**src/rtl/uart_pkg.sv**
```systemverilog
// uart_pkg: receiver state encoding and baud-divisor helper shared by the UART stages.
package uart_pkg;
  typedef enum logic [2:0] {WAIT_HIGH, IDLE, START, DATA, PARITY, STOP} state_e;
  function automatic int clks_per_bit(input int clk_hz, input int baud);
    return (clk_hz + baud / 2) / baud;
  endfunction
endpackage

```
**src/rtl/sync2.sv**
```systemverilog
// sync2: two-flop synchronizer for an asynchronous input, reset value selectable.
module sync2 #(
  parameter bit RST_VAL = 1'b0
) (
  input  logic clk,
  input  logic rst,
  input  logic d,
  output logic q
);
  logic [1:0] ff_d, ff_q;
  always_comb ff_d = rst ? {2{RST_VAL}} : {ff_q[0], d};
  always_ff @(posedge clk) ff_q <= ff_d;
  assign q = ff_q[1];
endmodule

```
**src/rtl/uart_rx.sv**
```systemverilog
// uart_rx: 8N1 serial receiver with one-cycle valid/error pulses.
// Define UART_RX_PARITY_EN to add a parity bit (sense from PARITY_ODD) before the stop bit.
module uart_rx
  import uart_pkg::*;
#(
  parameter int CLK_HZ     = 12_000_000,
  parameter int BAUD       = 115200,
  parameter bit PARITY_ODD = 1'b0
) (
  input  logic       clk,
  input  logic       rst,
  input  logic       rx,
  output logic       rx_valid,
  output logic [7:0] rx_data,
  output logic       frame_err,
  output logic       parity_err
);
  localparam int CLKS_PER_BIT = clks_per_bit(CLK_HZ, BAUD);
  localparam int HALF = CLKS_PER_BIT / 2;
  localparam int CW = $clog2(CLKS_PER_BIT);
  if (CLKS_PER_BIT < 4) begin : g_chk
    $error("uart_rx: CLKS_PER_BIT must be at least 4");
  end
  logic rxs;
  sync2 #(.RST_VAL(1'b1)) u_sync (.clk(clk), .rst(rst), .d(rx), .q(rxs));
  state_e         state_d, state_q;
  logic [CW-1:0]  cnt_d, cnt_q;
  logic [2:0]     idx_d, idx_q;
  logic [7:0]     shift_d, shift_q, data_d, data_q;
  logic           valid_d, valid_q, ferr_d, ferr_q;
  logic           tick, par_ok;
`ifdef UART_RX_PARITY_EN
  localparam state_e LAST = PARITY;
  logic par_d, par_q, perr_d, perr_q;
  assign par_ok = ((^shift_q) ^ par_q) == PARITY_ODD;
  assign parity_err = perr_q;
`else
  localparam state_e LAST = STOP;
  logic unused_cfg;
  assign unused_cfg = PARITY_ODD;
  assign par_ok = 1'b1;
  assign parity_err = 1'b0;
`endif
  assign tick = cnt_q == '0;
  always_comb begin
    state_d = state_q;
    cnt_d = tick ? cnt_q : cnt_q - CW'(1);
    idx_d = idx_q;
    shift_d = shift_q;
    data_d = data_q;
    valid_d = 1'b0;
    ferr_d = 1'b0;
`ifdef UART_RX_PARITY_EN
    par_d = par_q;
    perr_d = 1'b0;
`endif
    case (state_q)
      WAIT_HIGH: state_d = rxs ? IDLE : WAIT_HIGH;
      IDLE: if (!rxs) begin
        state_d = START;
        cnt_d = CW'(HALF - 1);
      end
      START: if (tick) begin
        state_d = rxs ? IDLE : DATA;
        cnt_d = CW'(CLKS_PER_BIT - 1);
        idx_d = '0;
      end
      DATA: if (tick) begin
        shift_d = {rxs, shift_q[7:1]};
        cnt_d = CW'(CLKS_PER_BIT - 1);
        idx_d = idx_q + 3'd1;
        state_d = (idx_q == 3'd7) ? LAST : DATA;
      end
`ifdef UART_RX_PARITY_EN
      PARITY: if (tick) begin
        par_d = rxs;
        cnt_d = CW'(CLKS_PER_BIT - 1);
        state_d = STOP;
      end
`endif
      // Returning to IDLE mid-stop-bit lets a back-to-back start edge be caught.
      STOP: if (tick) begin
        valid_d = rxs && par_ok;
        data_d = (rxs && par_ok) ? shift_q : data_q;
        ferr_d = !rxs;
`ifdef UART_RX_PARITY_EN
        perr_d = !par_ok;
`endif
        state_d = rxs ? IDLE : WAIT_HIGH;
      end
      default: state_d = WAIT_HIGH;
    endcase
  end
  always_ff @(posedge clk) begin
    if (rst) begin
      state_q <= WAIT_HIGH;
      cnt_q <= '0;
      idx_q <= '0;
      shift_q <= '0;
      data_q <= '0;
      valid_q <= 1'b0;
      ferr_q <= 1'b0;
    end else begin
      state_q <= state_d;
      cnt_q <= cnt_d;
      idx_q <= idx_d;
      shift_q <= shift_d;
      data_q <= data_d;
      valid_q <= valid_d;
      ferr_q <= ferr_d;
    end
  end
`ifdef UART_RX_PARITY_EN
  always_ff @(posedge clk) begin
    if (rst) begin
      par_q <= 1'b0;
      perr_q <= 1'b0;
    end else begin
      par_q <= par_d;
      perr_q <= perr_d;
    end
  end
`endif
  assign rx_valid = valid_q;
  assign rx_data = data_q;
  assign frame_err = ferr_q;
endmodule

```
**config.mk**
```make
export PLATFORM = ihp-sg13g2
export DESIGN_NAME = uart_rx
export DESIGN_NICKNAME = d
export VERILOG_FILES = /design/src/rtl/uart_pkg.sv /design/src/rtl/sync2.sv /design/src/rtl/uart_rx.sv
export SDC_FILE = /design/constraint.sdc
export NUM_CORES = 1
export LEC_CHECK = 0
export BUFFER_PORTS_ARGS = -buffer_cell sg13g2_buf_2
export CAP_MARGIN = 40
export CORE_MARGIN = 24
export CORE_UTILIZATION = 52
export DETAILED_ROUTE_END_ITERATION = 10
export MAX_ROUTING_LAYER = Metal4
export PLACE_DENSITY_LB_ADDON = 0.12
export SYNTH_ARGS = -nofsm -noshare
export SYNTH_HDL_FRONTEND = slang
export SYNTH_SLANG_ARGS = --single-unit
```
**constraint.sdc**
```tcl
create_clock -name clk -period 0.95 [get_ports clk]
set_input_delay 0.1425 -clock clk [delete_from_list [all_inputs] [get_ports clk]]
set_output_delay 0.1425 -clock clk [all_outputs]
set_load 0.01 [all_outputs]
```
### Word level (Yosys, flattened, before mapping)

Cells that the tools add are included.

* register bits after elaboration: 33
* input port bits: 3
* output and inout port bits: 11
* logic and storage cells: 46

* $add $sub $neg: 2
* equality and inequality tests: 9
* muxes and demuxes: 15
* bitwise operators: 2
* reduce and logical (&&, ||, !) cells: 10

Operators with widths (count)
* 2-to-1 mux 3 bit: 7
* 2-to-1 mux 7 bit: 3
* one-hot mux 3 bit (5 select lines): 1
* one-hot mux 7 bit (2 select lines): 1
* != test 2 bit, second input constant: 4
* logical NOT 7 bit: 1
* subtractor 7 x 1 -> 7 bit, second input constant: 1
* equality test 3 x 2 -> 1 bit, second input constant: 2
* equality test 3 bit, second input constant: 2
* one-hot mux 3 bit (2 select lines): 1
* AND reduction 3 bit: 2
* AND reduction 4 bit: 1
* adder 3 x 1 -> 3 bit, second input constant: 1
* equality test 3 x 1 -> 1 bit, second input constant: 1
* logical NOT 3 bit: 1
* OR reduction 3 bit: 1
* 2-to-1 mux 2 bit: 1
* inverter 1 bit: 2
* AND reduction 2 bit: 1
* nonzero test 2 bit: 1
* OR reduction 2 bit: 1
* logical NOT 1 bit: 1
* 2-to-1 mux 1 bit: 1

### Longest topological paths before layout

Gate-level depths: netlist of run 1.

* depth in word-level cells: 4
* mapped depth: 6
* gate-level depth less buffers: 4

### Hierarchy

From an unflattened synthesis of run 1, not the netlist that was laid out.

* cells, all modules: 160
* area total of the unflattened synthesis: 2908.5 sq um

By module, submodules not included
* uart_rx: times used 1, cells each 155, area an instance 2785.1 sq um, seq. area each 1518.7 sq um
* sync2: times used 1, cells each 5, area an instance 123.4 sq um, seq. area each 98.0 sq um

### Worst setup path before layout of run 1

OpenSTA, ideal clock, no wires.

* path type: flip-flop to flip-flop
* start point: register cnt_q[0]
* end point: register data_q[0], in the netlist rx_data[0]
* setup time: 126 ps
* arrival time: 919 ps
* data required time: 824 ps
* setup slack: -95 ps
* stages on the path, launching flop included: 6
* path buffers: 1
* clock period less this slack: 1045 ps
* path through: dfrbpq_1 or4_1 buf_4 nor4_2 nand2_1 a21oi_1

* word-level cells in the longest chain between the ends: 2

RTL lines
* start: declaration: line uart_rx.sv:27 `logic [CW-1:0] cnt_d, cnt_q;`
* start signal: assignment: line uart_rx.sv:105 `cnt_q <= cnt_d;`
* logical NOT 7 bit: line uart_rx.sv:44 `assign tick = cnt_q == '0;`
* AND reduction 3 bit (no line)
* end signal: assignment: line uart_rx.sv:108 `data_q <= data_d;`
* end: declaration: line uart_rx.sv:29 `logic [7:0] shift_d, shift_q, data_d, data_q;`

No other way between the ends.
A chain may end at the register's enable or synchronous reset.

### Worst setup path in the final report of run 1

* start point: register cnt_q[3]
* end point: register shift_q[3]

* word-level cells in the longest chain between the ends: 2

RTL lines
* logical NOT 7 bit: line uart_rx.sv:44
* AND reduction 2 bit (no line)
* end signal: assignment: line uart_rx.sv:107 `shift_q <= shift_d;`
* end: declaration: line uart_rx.sv:29

No other way between the ends.

==> results of run 1 <==
-- synth_stat cells, drive strengths merged (3+ instances only) --
cell type | instances | area [sq um]
o21ai | 5 | 45.4
buf | 9 | 90.7
or3 | 3 | 39.9
nor4 | 6 | 87.1
nor3 | 9 | 88.9
nand4 | 3 | 32.7
nand2b | 3 | 27.2
mux2 | 10 | 181
inv | 5 | 27.2
and2 | 3 | 27.2
nand2 | 19 | 138
nand3 | 4 | 36.3
or2 | 4 | 36.3
nand3b | 5 | 63.5
dfrbpq | 33 | 1620
nor2b | 11 | 103
a21oi | 19 | 172
-- path summary, 6_finish.rpt --
path	startpoint	endpoint	slack, ns
worst max register to register	cnt_q[3]$_SDFF_PP0_	shift_q[3]$_SDFFE_PP0P_	-0.06
worst min-delay path	rx	u_sync.ff_q[0]$_SDFF_PP1_	0.09
worst max-delay path	cnt_q[3]$_SDFF_PP0_	shift_q[3]$_SDFFE_PP0P_	-0.06
worst min register to register	u_sync.ff_q[0]$_SDFF_PP1_	u_sync.ff_q[1]$_SDFF_PP1_	0.29
-- kinds of logic (layout without fill, tap and decap cells) --
group	count (synthesis)	in the layout	share of synthesized area [%]
other cells	2	34	0.498
xor+xnor	1	1	0.498
mux	10	10	6.23
flops	33	33	55.5
compound gates	26	26	8.41
buf+inv	14	73	4.05
simple gates	74	74	24.8
-- registers in the layout, indices dropped and copies added, names as in the netlist --
| register | flops |
|---|---|
| rx_valid | 1 |
| u_sync.ff_q | 2 |
| rx_data | 8 |
| idx_q | 3 |
| state_q | 3 |
| shift_q | 8 |
| frame_err | 1 |
| cnt_q | 7 |
-- worst max-delay path, cell delays in order, from the launching register on --
cell and delay (ns):
sg13g2_dfrbpq_2 0.20, sg13g2_nor4_2 0.16, sg13g2_nand4_1 0.14, sg13g2_buf_4 0.14
sg13g2_mux2_1 0.14, sg13g2_nor2b_1 0.10
-- report_power, final --
group / switching, mW / internal, mW
registers: 0.0518 / 2.01
clock network: 0.349 / 0.369
logic: 0.470 / 0.536
total: 0.871 / 2.91
-- what timing repair did --
item,CTS,global route
gates resized for setup,28,21
hold buffers,0,0
setup buffers,7,4
hold endpoints to repair,0,0
pin swaps,16,17
setup endpoints to repair,29,31
-- metal layers --
metal	up-vias	share of wire, %
Metal1	724	-
Metal2	557	59
Metal3	25	39
Metal5	-	0
Metal4	0	2.0
-- stage by stage --
step / hold slack [ns] / std cells / cell area [sq um] / util [%] / setup slack, ns
final: 0.0862 / 251 / 3930 / 73.6 / -0.0562
after global routing: 0.0698 / 251 / 3930 / 73.6 / -0.146
after CTS: 0.0808 / 249 / 3790 / 70.9 / -0.0635
after detailed placement: 0.275 / 226 / 3420 / 64.0 / -0.0973
after global placement: 0.273 / 226 / 3420 / 64.0 / -0.0791
after floorplan: 0.248 / 192 / 3150 / - / -0.0435
-- cell type report --
type,count,area [sq um]
tie cells,34,247
clock buffers,9,131
fillers,243,1410
clock inverters,7,38.1
inverters,5,27.2
repair buffers,52,517
multi-input cells,111,1350
flip-flops and latches,33,1630
==> tab_implementation.tex, run 1 <==
\begin{tabular}{lr}
\hline
Metric & Value \\
\hline
\multicolumn{2}{l}{\textbf{Yosys}} \\
Sequential cell area fraction in the yosys report & 55.5\% \\
Number of distinct library cells after synthesis & 30 \\
Per-instance average area after synthesis & 18.2 sq um \\
Yosys reg bits & 33 \\
Cell area after synthesis & 0.00291 sq mm \\
Leading register cell type out of synthesis & sg13g2\_dfrbpq\_1 \\
Count of yosys warnings during synthesis & 1 \\
Number of standard cells after synthesis & 160 \\
\multicolumn{2}{l}{\textbf{Final layout}} \\
Ratio of cells with drive above 1 in the final layout & 33.1\% \\
Commonest cells after routing, fill and taps aside & sg13g2\_tiehi (33), sg13g2\_dfrbpq\_1 (27), sg13g2\_buf\_1 (24) \\
Final \#Nets & 249 \\
Number of antenna cells inserted & 0 \\
Area growth from synthesis to layout & 35.0\% \\
Most common library cell in the layout ignoring fill and taps & sg13g2\_tiehi \\
\multicolumn{2}{l}{\textbf{Detailed routing}} \\
Routed Antenna Nets & 0 \\
Wirelength per Cell & 20.5 microns \\
Number of optimization iterations in the first detailed-route pass & 4 \\
Drc violations & 0 \\
Routed Metal3 length & 2000 microns \\
Amount of wire on Metal4 after detailed routing & 102 microns \\
Routed via count divided by cell count & 5.20 \\
First DRT Iteration DRCs & 67 \\
Metal2 routed wirelength after detailed routing & 3040 microns \\
Detailed-route wire length & 5140 microns \\
Vias & 1306 \\
\multicolumn{2}{l}{\textbf{GRT}} \\
Fraction of Metal2 tracks used by global routing & 12.6\% \\
Global-route wire length before repair & 8260 microns \\
Global routing usage on Metal3 & 7.26\% \\
Metal4 routing resource usage after global routing & 0\% \\
Global routing usage summed across all routing layers & 6.68\% \\
Initial antenna violation count & 0 \\
Number of global-route vias before repair & 1368 \\
Global-route congestion overflow total & 0 \\
Maximum number of pins on one net before global-route repair & 9 \\
Most Used Layer, Global Route & Metal2 \\
\multicolumn{2}{l}{\textbf{Critical path}} \\
Classification of the worst setup path & flop to flop \\
Crit path DAT & 1.10 ns \\
Type of destination of the critical path & flop \\
Required @ worst endpoint & 1.04 ns \\
Worst-path fanout max & 8 \\
Number of cells on the worst reg-to-reg path & 5 \\
Critical path startpoint category & flop \\
\multicolumn{2}{l}{\textbf{Timing}} \\
Setup WS post-layout & -0.0562 ns \\
Actual transition at the worst max-transition pin & 0.198 ns \\
Max-fanout violation count & 0 \\
Time the worst path needs with I/O delays and setup & 1.01 ns \\
Setup TNS Final & -0.688 ns \\
Final-report setup violation count & 21 \\
Clock skew & 0.00510 ns \\
Period utilization & 106\% \\
Number of max-slew violations in the final report & 0 \\
Number of hold violations in the final report & 0 \\
Top achievable clock speed & 994 MHz \\
Relative max-transition margin & 92.1\% \\
RSZ-0062 raised after global routing & true \\
\multicolumn{2}{l}{\textbf{Placement}} \\
Number of port buffers & 12 \\
RePlAce Congestion & 0.550 \\
HPWL after DPL & 3670 microns \\
\multicolumn{2}{l}{\textbf{Pwr}} \\
Leakage dissipation & 111 nW \\
Final Total Pwr & 3.78 mW \\
Worst voltage drop across the vdd grid & 4890 uV \\
Total power density per cell area & 961 mW/mm\^{}2 \\
\multicolumn{2}{l}{\textbf{Floorplan}} \\
Die H & 123 microns \\
Die Footprint & 0.0151 sq mm \\
Top-level I/O count & 14 \\
Total number of placement rows & 19 \\
Placeable core region & 0.00534 sq mm \\
Tapcells inserted & 0 \\
Floorplan die width & 123 microns \\
Initial Util & 54.5\% \\
\multicolumn{2}{l}{\textbf{Min path}} \\
Hold Path Stages & 2 \\
Worst min-delay path category & input port to flop \\
\multicolumn{2}{l}{\textbf{Clocking}} \\
Clk sink count & 33 \\
Count of H-tree levels built during CTS & 3 \\
Clock root cell & sg13g2\_buf\_4 \\
CTS clock-pin slew for the worst setup and hold paths & 0.04 ns \\
Max clock buf depth & 2 \\
Clock buffer count from CTS & 9 \\
CTS tree & built \\
Clock insertion delay at the later pin of the skew report & 0.22 ns \\
\multicolumn{2}{l}{\textbf{Job}} \\
Max-cap check violation count & 0 \\
\multicolumn{2}{l}{\textbf{Run status}} \\
Status & complete, but fails checks \\
Violated checks & negative setup slack \\
\hline
\end{tabular}
No activity file was read; power rests on OpenSTA's default activity.
==> run 2, diff against run 1 <==
- ABC_AREA: not set -> 1
- SETUP_SLACK_MARGIN: not set -> 0.5
==> tab_implementation.tex, run 2 <==
\begin{tabular}{lr}
\hline
Metric & Value \\
\hline
\multicolumn{2}{l}{\textbf{Run status}} \\
Status & complete, but fails checks (unchanged) \\
Violated checks & negative setup slack (unchanged) \\
\multicolumn{2}{l}{\textbf{Critical path}} \\
Delay of the slowest cell on the worst path & 0.19 ns (was 0.20 ns) \\
Critical path startpoint category & flop (unchanged) \\
Worst-path fanout max & 3 (was 8) \\
Type of destination of the critical path & flop (unchanged) \\
Buffer and inverter count on the worst path & 6 (was 1) \\
Top Family by Delay on Critical Path & buffers and inverters (was simple AND/OR/NAND/NOR gates) \\
Classification of the worst setup path & flop to flop (unchanged) \\
Critical Path Most Common Cell & sg13g2\_buf\_1 \\
Crit path DAT & 1.25 ns (was 1.10 ns) \\
Standard cell with the maximum stage delay on the critical path & sg13g2\_dfrbpq\_2 (unchanged) \\
Levels on crit path & 12 (was 5) \\
Number of cells on the worst reg-to-reg path & 12 (was 5) \\
Required @ worst endpoint & 1.05 ns (was 1.04 ns) \\
CP Cell Sequence & nor2\_2 > nand4\_1 > buf\_1 > buf\_1 > buf\_1 > buf\_1 > buf\_1 > buf\_1 > nand2\_1 > nand2\_1 > nand2\_1 > a21oi\_2 (was nor4\_2 > nand4\_1 > buf\_4 > mux2\_1 > nor2b\_1) \\
\multicolumn{2}{l}{\textbf{Detailed routing}} \\
First DRT Iteration DRCs & 63 (was 67) \\
Routed via count divided by cell count & 4.91 (was 5.20) \\
Number of optimization iterations in the first detailed-route pass & 4 (unchanged) \\
Detailed-route wire length & 5200 microns (was 5140 microns) \\
Drc violations & 0 (unchanged) \\
Vias & 1494 (was 1306) \\
Wirelength per Cell & 17.1 microns (was 20.5 microns) \\
Routed Antenna Nets & 0 (unchanged) \\
\multicolumn{2}{l}{\textbf{Timing}} \\
Setup WS post-layout & -0.194 ns (was -0.0562 ns) \\
Relative max-transition margin & 90.9\% (was 92.1\%) \\
Final-report setup violation count & 31 (was 21) \\
Period utilization & 120\% (was 106\%) \\
Clock skew & 0.00486 ns (was 0.00510 ns) \\
Actual transition at the worst max-transition pin & 0.228 ns (was 0.198 ns) \\
RSZ-0062 raised after global routing & true (unchanged) \\
Number of max-slew violations in the final report & 0 (unchanged) \\
Number of hold violations in the final report & 0 (unchanged) \\
Top achievable clock speed & 874 MHz (was 994 MHz) \\
Time the worst path needs with I/O delays and setup & 1.14 ns (was 1.01 ns) \\
Max-fanout violation count & 0 (unchanged) \\
\multicolumn{2}{l}{\textbf{Floorplan}} \\
Floorplan die width & 123 microns (about the same) \\
Placeable core region & 0.00538 sq mm (was 0.00534 sq mm) \\
Die H & 123 microns (about the same) \\
Total number of placement rows & 19 (unchanged) \\
Top-level I/O count & 14 (unchanged) \\
Tapcells inserted & 0 (unchanged) \\
Die Footprint & 0.0152 sq mm (was 0.0151 sq mm) \\
Initial Util & 54.5\% (about the same) \\
\multicolumn{2}{l}{\textbf{GRT}} \\
Maximum number of pins on one net before global-route repair & 9 (unchanged) \\
Global-route congestion overflow total & 0 (unchanged) \\
Initial antenna violation count & 0 (unchanged) \\
Global routing usage summed across all routing layers & 6.45\% (was 6.68\%) \\
Number of global-route vias before repair & 1562 (was 1368) \\
Global-route wire length before repair & 8190 microns (was 8260 microns) \\
\multicolumn{2}{l}{\textbf{Yosys}} \\
Share of the synthesized area in the top cell type & 55.1\% (was 55.5\%) \\
Largest area contributor in the synthesized netlist & sg13g2\_dfrbpq\_1 (unchanged) \\
Count of yosys warnings during synthesis & 1 (unchanged) \\
Top cells by count, synth & sg13g2\_nand2\_1 (46), sg13g2\_dfrbpq\_1 (33), sg13g2\_inv\_1 (24), sg13g2\_nor2\_1 (21), sg13g2\_a21oi\_1 (19) (was sg13g2\_dfrbpq\_1 (33), sg13g2\_a21oi\_1 (19), sg13g2\_nand2\_1 (19), sg13g2\_mux2\_1 (10), sg13g2\_nor2b\_1 (10)) \\
Per-instance average area after synthesis & 14.8 sq um (was 18.2 sq um) \\
Number of standard cells after synthesis & 198 (was 160) \\
Cell area after synthesis & 0.00293 sq mm (was 0.00291 sq mm) \\
Leading register cell type out of synthesis & sg13g2\_dfrbpq\_1 (unchanged) \\
Sequential cell area fraction in the yosys report & 55.1\% (was 55.5\%) \\
Number of distinct library cells after synthesis & 21 (was 30) \\
Leading cell type by number of instances after synthesis & sg13g2\_nand2\_1 (was sg13g2\_dfrbpq\_1) \\
Yosys reg bits & 33 (unchanged) \\
Cells taking the most area after synthesis & sg13g2\_dfrbpq\_1 (55\%), sg13g2\_nand2\_1 (11\%), sg13g2\_a21oi\_1 (5.9\%) (was sg13g2\_dfrbpq\_1 (55\%), sg13g2\_mux2\_1 (6.2\%), sg13g2\_a21oi\_1 (5.9\%)) \\
\multicolumn{2}{l}{\textbf{Pwr}} \\
Final Total Pwr & 4.58 mW (was 3.78 mW) \\
Switching power & 1.25 mW (was 0.871 mW) \\
Worst voltage drop across the vdd grid & 22400 uV (was 4890 uV) \\
Internal Dissipation & 3.33 mW (was 2.91 mW) \\
Proportion of total power due to net switching & 27.3\% (was 23.0\%) \\
Share of power burned in registers & 48.7\% (was 54.4\%) \\
Combinational power share & 35.8\% (was 26.6\%) \\
Leakage dissipation & 105 nW (was 111 nW) \\
Total power density per cell area & 1120 mW/mm\^{}2 (was 961 mW/mm\^{}2) \\
Clock share of power & 15.6\% (was 19.0\%) \\
\multicolumn{2}{l}{\textbf{Final layout}} \\
Finished Layout Cells & 304 (was 251) \\
Commonest cells after routing, fill and taps aside & sg13g2\_buf\_1 (43), sg13g2\_tiehi (33), sg13g2\_dfrbpq\_1 (29) (was sg13g2\_tiehi (33), sg13g2\_dfrbpq\_1 (27), sg13g2\_buf\_1 (24)) \\
Most common library cell in the layout ignoring fill and taps & sg13g2\_buf\_1 (was sg13g2\_tiehi) \\
Post-layout utilization of the core & 76.2\% (was 73.6\%) \\
Area growth from synthesis to layout & 39.7\% (was 35.0\%) \\
Ratio of cells with drive above 1 in the final layout & 28.0\% (was 33.1\%) \\
Number of antenna cells inserted & 0 (unchanged) \\
Final \#Nets & 302 (was 249) \\
\multicolumn{2}{l}{\textbf{Placement}} \\
RePlAce Congestion & 0.623 (was 0.550) \\
Number of port buffers & 12 (unchanged) \\
Placed instance count & 268 (was 226) \\
HPWL after DPL & 3560 microns (was 3670 microns) \\
\multicolumn{2}{l}{\textbf{Min path}} \\
Hold Path Stages & 2 (unchanged) \\
Worst min-delay path category & input port to flop (unchanged) \\
\multicolumn{2}{l}{\textbf{Clocking}} \\
Clock buffer count from CTS & 9 (unchanged) \\
CTS clock-pin slew for the worst setup and hold paths & 0.04 ns (about the same) \\
Post-CTS Hold Buffers & 0 (unchanged) \\
Max clock buf depth & 2 (unchanged) \\
Clock insertion delay at the later pin of the skew report & 0.22 ns (about the same) \\
Count of H-tree levels built during CTS & 3 (unchanged) \\
Clock root cell & sg13g2\_buf\_4 (unchanged) \\
Clk sink count & 33 (unchanged) \\
CTS tree & built (unchanged) \\
\multicolumn{2}{l}{\textbf{Job}} \\
Max-cap check violation count & 0 (unchanged) \\
\hline
\end{tabular}
-- run 2: changes by cell type in the layout (fill, tap and decap cells not counted), sizes merged, moves of 4 or more --
cell | before | now
nand2 | 19 | 46
nor2 | 2 | 24
inv | 12 | 32
buf | 61 | 74
mux2 | 10 | 0
nand4 | 3 | 10
nor2b | 11 | 5
nor4 | 6 | 0
nand3b | 5 | 0
or2 | 4 | 0
-- run 2: metrics by stage --
| stage | setup TNS, ns | hold WS [ns] | setup WS, ns | instance area (sq um) |
|---|---|---|---|---|
| floorplan | -1.76 | 0.239 | -0.108 | 3310 |
| global placement | -2.04 | 0.261 | -0.124 | 3550 |
| detailed placement | -2.81 | 0.263 | -0.141 | 3550 |
| CTS | -3.03 | 0.0775 | -0.136 | 3920 |
| global route | -6.46 | 0.0724 | -0.258 | 4100 |
| finish | -3.72 | 0.0836 | -0.194 | 4100 |
-- run 2: logic make-up after synthesis --
logic type	Yosys count	share of synthesized area, %
buf+inv	32	6.62
flops	33	55.1
xor+xnor	1	0.495
compound gates	25	7.74
other cells	2	0.495
simple gates	105	29.5
-- run 2: timing repair --
| action | in CTS | in global routing |
|---|---|---|
| hold endpoints to repair | 0 | 0 |
| pin swaps | 5 | 16 |
| gates cloned | 0 | 0 |
| endpoints found under the setup margin | 41 | 41 |
| setup buffers | 16 | 4 |
| gates resized for setup | 14 | 33 |
-- run 2: per-layer routing --
layer / track usage (%) / vias to the layer above / routed length, microns
Metal5: - / - / 0
Metal4: 0 / 0 / 47
Metal3: 7.58 / 12 / 2220
Metal2: 11.4 / 648 / 2930
Metal1: - / 834 / -
-- run 2: area by class of cell --
type	instances	area, sq um
clock buffer	9	131
clock inverter	7	38.1
fill	241	1280
inverter	25	169
multi-input combinational	131	1280
sequential	33	1620
tie	34	247
timing repair buffer	65	604
-- run 2: final timing paths --
kind         slack (ns)                      start                         to
min reg2reg        0.27  u_sync.ff_q[0]$_SDFF_PP1_  u_sync.ff_q[1]$_SDFF_PP1_
min                0.08                         rx  u_sync.ff_q[0]$_SDFF_PP1_
max               -0.19        cnt_q[1]$_SDFF_PP0_        cnt_q[5]$_SDFF_PP0_
max reg2reg       -0.19        cnt_q[1]$_SDFF_PP0_        cnt_q[5]$_SDFF_PP0_
-- run 2: power groups by stage --
stage	sequential (mW)	clock [mW]	combinational, mW
finish	2.23	0.713	1.64
floorplan	2.25	0	0.862
global route	2.24	0.796	1.82
global placement	2.24	0	1.17
detailed placement	2.24	0	1.20
CTS	2.22	0.736	1.42
==> run 3, diff against run 2 <==
- CORE_UTILIZATION: 52 -> 53
- SYNTH_HIERARCHICAL: not set -> 1
==> tab_implementation.tex, run 3 <==
\begin{tabular}{lr}
\hline
Metric & Value \\
\hline
\multicolumn{2}{l}{\textbf{Run status}} \\
Status & complete, but fails checks (unchanged) \\
Violated checks & negative setup slack (unchanged) \\
\multicolumn{2}{l}{\textbf{Timing}} \\
Number of max-slew violations in the final report & 0 (unchanged) \\
Setup TNS Final & -5.76 ns (was -3.72 ns) \\
Max-fanout violation count & 0 (unchanged) \\
RSZ-0062 raised after global routing & true (unchanged) \\
Final-report setup violation count & 31 (unchanged) \\
Time the worst path needs with I/O delays and setup & 1.21 ns (was 1.14 ns) \\
Number of hold violations in the final report & 0 (unchanged) \\
Worst hold slack after final layout & 0.0764 ns (was 0.0836 ns) \\
Relative max-transition margin & 91.9\% (was 90.9\%) \\
Clock skew & 0.00611 ns (was 0.00486 ns) \\
Top achievable clock speed & 830 MHz (was 874 MHz) \\
Setup WS post-layout & -0.256 ns (was -0.194 ns) \\
Period utilization & 127\% (was 120\%) \\
Actual transition at the worst max-transition pin & 0.204 ns (was 0.228 ns) \\
\multicolumn{2}{l}{\textbf{Yosys}} \\
Number of distinct library cells after synthesis & 23 (was 21) \\
Yosys reg bits & 33 (unchanged) \\
Largest area contributor in the synthesized netlist & sg13g2\_dfrbpq\_1 (unchanged) \\
Leading register cell type out of synthesis & sg13g2\_dfrbpq\_1 (unchanged) \\
Number of standard cells after synthesis & 202 (was 198) \\
Cell area after synthesis & 0.00297 sq mm (was 0.00293 sq mm) \\
Top cells by count, synth & sg13g2\_nand2\_1 (46), sg13g2\_dfrbpq\_1 (33), sg13g2\_inv\_1 (24), sg13g2\_nor2\_1 (21), sg13g2\_a21oi\_1 (19) (unchanged) \\
Sequential cell area fraction in the yosys report & 54.5\% (was 55.1\%) \\
Leading cell type by number of instances after synthesis & sg13g2\_nand2\_1 (unchanged) \\
Cells taking the most area after synthesis & sg13g2\_dfrbpq\_1 (54\%), sg13g2\_nand2\_1 (11\%), sg13g2\_a21oi\_1 (5.8\%) (was sg13g2\_dfrbpq\_1 (55\%), sg13g2\_nand2\_1 (11\%), sg13g2\_a21oi\_1 (5.9\%)) \\
Count of yosys warnings during synthesis & 4 (was 1) \\
Per-instance average area after synthesis & 14.7 sq um (was 14.8 sq um) \\
Share of the synthesized area in the top cell type & 54.5\% (was 55.1\%) \\
\multicolumn{2}{l}{\textbf{Floorplan}} \\
Total number of placement rows & 19 (unchanged) \\
Die H & 123 microns (about the same) \\
Die Footprint & 0.0151 sq mm (was 0.0152 sq mm) \\
Floorplan die width & 123 microns (about the same) \\
Initial Util & 55.6\% (was 54.5\%) \\
Top-level I/O count & 14 (unchanged) \\
Tapcells inserted & 0 (unchanged) \\
Placeable core region & 0.00534 sq mm (was 0.00538 sq mm) \\
\multicolumn{2}{l}{\textbf{Pwr}} \\
Worst voltage drop across the vdd grid & 10800 uV (was 22400 uV) \\
Total power density per cell area & 1110 mW/mm\^{}2 (was 1120 mW/mm\^{}2) \\
Leakage dissipation & 98.8 nW (was 105 nW) \\
\multicolumn{2}{l}{\textbf{Clocking}} \\
CTS clock-pin slew for the worst setup and hold paths & 0.04 ns (about the same) \\
Clock buffer count from CTS & 9 (unchanged) \\
Clk sink count & 33 (unchanged) \\
Post-CTS Hold Buffers & 0 (unchanged) \\
Count of H-tree levels built during CTS & 3 (unchanged) \\
CTS tree & built (unchanged) \\
Clock root cell & sg13g2\_buf\_4 (unchanged) \\
Clock insertion delay at the later pin of the skew report & 0.22 ns (about the same) \\
Max clock buf depth & 2 (unchanged) \\
\multicolumn{2}{l}{\textbf{Critical path}} \\
Required @ worst endpoint & 1.04 ns (was 1.05 ns) \\
Endpoint of the worst-slack reg-to-reg timing path & shift\_q[5]\$\_SDFFE\_PP0P\_ (was cnt\_q[5]\$\_SDFF\_PP0\_) \\
End point of the critical path & shift\_q[5]\$\_SDFFE\_PP0P\_ (was cnt\_q[5]\$\_SDFF\_PP0\_) \\
Critical path startpoint category & flop (unchanged) \\
Critical Path Source & cnt\_q[0]\$\_SDFF\_PP0\_ (was cnt\_q[1]\$\_SDFF\_PP0\_) \\
Start of the worst register-to-register path & cnt\_q[0]\$\_SDFF\_PP0\_ (was cnt\_q[1]\$\_SDFF\_PP0\_) \\
Classification of the worst setup path & flop to flop (unchanged) \\
Setup slack on the worst flop-to-flop path & -0.26 ns (was -0.19 ns) \\
Crit path DAT & 1.30 ns (was 1.25 ns) \\
Worst-path fanout max & 8 (was 3) \\
Number of cells on the worst reg-to-reg path & 8 (was 12) \\
Type of destination of the critical path & flop (unchanged) \\
\multicolumn{2}{l}{\textbf{Placement}} \\
HPWL after DPL & 3410 microns (was 3560 microns) \\
Number of port buffers & 12 (unchanged) \\
Setup slack after placement & -0.121 ns (was -0.141 ns) \\
Placement-stage cell area & 0.00358 sq mm (was 0.00355 sq mm) \\
RePlAce Congestion & 0.571 (was 0.623) \\
\multicolumn{2}{l}{\textbf{Final layout}} \\
Final \#Nets & 318 (was 302) \\
Most common library cell in the layout ignoring fill and taps & sg13g2\_buf\_1 (unchanged) \\
Finished Cell Area & 0.00421 sq mm (was 0.00410 sq mm) \\
Area growth from synthesis to layout & 42.0\% (was 39.7\%) \\
Ratio of cells with drive above 1 in the final layout & 29.1\% (was 28.0\%) \\
Number of antenna cells inserted & 0 (unchanged) \\
Commonest cells after routing, fill and taps aside & sg13g2\_buf\_1 (53), sg13g2\_tiehi (33), sg13g2\_inv\_1 (29) (was sg13g2\_buf\_1 (43), sg13g2\_tiehi (33), sg13g2\_dfrbpq\_1 (29)) \\
\multicolumn{2}{l}{\textbf{Detailed routing}} \\
Number of optimization iterations in the first detailed-route pass & 4 (unchanged) \\
First DRT Iteration DRCs & 81 (was 63) \\
Routed Antenna Nets & 0 (unchanged) \\
Wirelength per Cell & 18.3 microns (was 17.1 microns) \\
Drc violations & 0 (unchanged) \\
Detailed-route wire length & 5850 microns (was 5200 microns) \\
Routed via count divided by cell count & 5.12 (was 4.91) \\
Vias & 1637 (was 1494) \\
\multicolumn{2}{l}{\textbf{GRT}} \\
Global-route congestion overflow total & 0 (unchanged) \\
Initial antenna violation count & 0 (unchanged) \\
Global-route wire length before repair & 8810 microns (was 8190 microns) \\
Maximum number of pins on one net before global-route repair & 9 (unchanged) \\
Number of global-route vias before repair & 1590 (was 1562) \\
Global routing usage summed across all routing layers & 6.88\% (was 6.45\%) \\
\multicolumn{2}{l}{\textbf{Min path}} \\
Worst min-delay path category & input port to flop (unchanged) \\
\multicolumn{2}{l}{\textbf{Job}} \\
Max-cap check violation count & 0 (unchanged) \\
\hline
\end{tabular}
==> run 3: metal layers <==
layer	share of wire, %	up-vias	global-route usage, %	wire, microns
Metal4	4.4	0	0	255
Metal2	56	718	13.0	3270
Metal3	40	49	7.49	2320
Metal1	-	870	-	-
Metal5	0	-	-	0
==> run 3: power breakdown <==
| group | switching, mW | internal [mW] | total [mW] |
|---|---|---|---|
| Clock | 0.348 | 0.369 | 0.717 |
| Combinational | 0.911 | 0.824 | 1.74 |
| Sequential | 0.0772 | 2.16 | 2.24 |
==> run 3: cells by family after synthesis <==
kind of cell,after synthesis,share of synthesized area [%]
AOI/OAI and AO/OA,25,7.64
buffers and inverters,35,7.40
xor gates and xnor gates,1,0.489
other,3,0.733
and+or+nand+nor,105,29.3
DFF,33,54.5
==> run 3: through the flow <==
step | std cells | power (mW) | utilization [%]
after floorplan | 233 | 3.10 | -
after global placement | 275 | 3.42 | 67.1
after detailed placement | 275 | 3.45 | 67.1
after CTS | 313 | 4.39 | 75.4
after global routing | 320 | 4.95 | 78.9
final | 320 | 4.69 | 78.9
==> run 3: area by class of cell <==
class | count | area [sq um]
Fill cell | 218 | 1130
Timing Repair Buffer | 78 | 704
Tie cell | 34 | 247
Sequential cell | 33 | 1630
Inverter | 28 | 181
Multi-Input combinational cell | 131 | 1290
Clock inverter | 7 | 38.1
Clock buffer | 9 | 131
==> run 3: worst max-delay path, stage by stage (launching register included) <==
cell and delay, ns:
sg13g2_dfrbpq_2 0.19, sg13g2_nor2_2 0.09, sg13g2_nand3_1 0.16, sg13g2_nor2b_2 0.10, sg13g2_nand3_1 0.17, sg13g2_nor2_2 0.11, sg13g2_buf_8 0.12, sg13g2_nand2_2 0.06
sg13g2_a21oi_2 0.08
==> run 3: how the worst min path moves through the flow <==
stage / startpoint / endpoint / slack [ns] / cells after the start
global placement: u_sync/ff_q[0]$_SDFF_PP1_ / u_sync/ff_q[1]$_SDFF_PP1_ / 0.26 / 2
floorplan: rx / u_sync/ff_q[0]$_SDFF_PP1_ / 0.23 / 2
CTS: rx / u_sync/ff_q[0]$_SDFF_PP1_ / 0.07 / 3
detailed placement: u_sync/ff_q[0]$_SDFF_PP1_ / u_sync/ff_q[1]$_SDFF_PP1_ / 0.27 / 2
finish: rx / u_sync/ff_q[0]$_SDFF_PP1_ / 0.08 / 3
global route: rx / u_sync/ff_q[0]$_SDFF_PP1_ / 0.06 / 3
==> run 3: what timing repair did <==
| action | 4_1_cts | 5_1_grt |
|---|---|---|
| pin swaps | 22 | 21 |
| setup buffers | 22 | 7 |
| setup endpoints to repair | 41 | 41 |
| resized for setup | 25 | 28 |
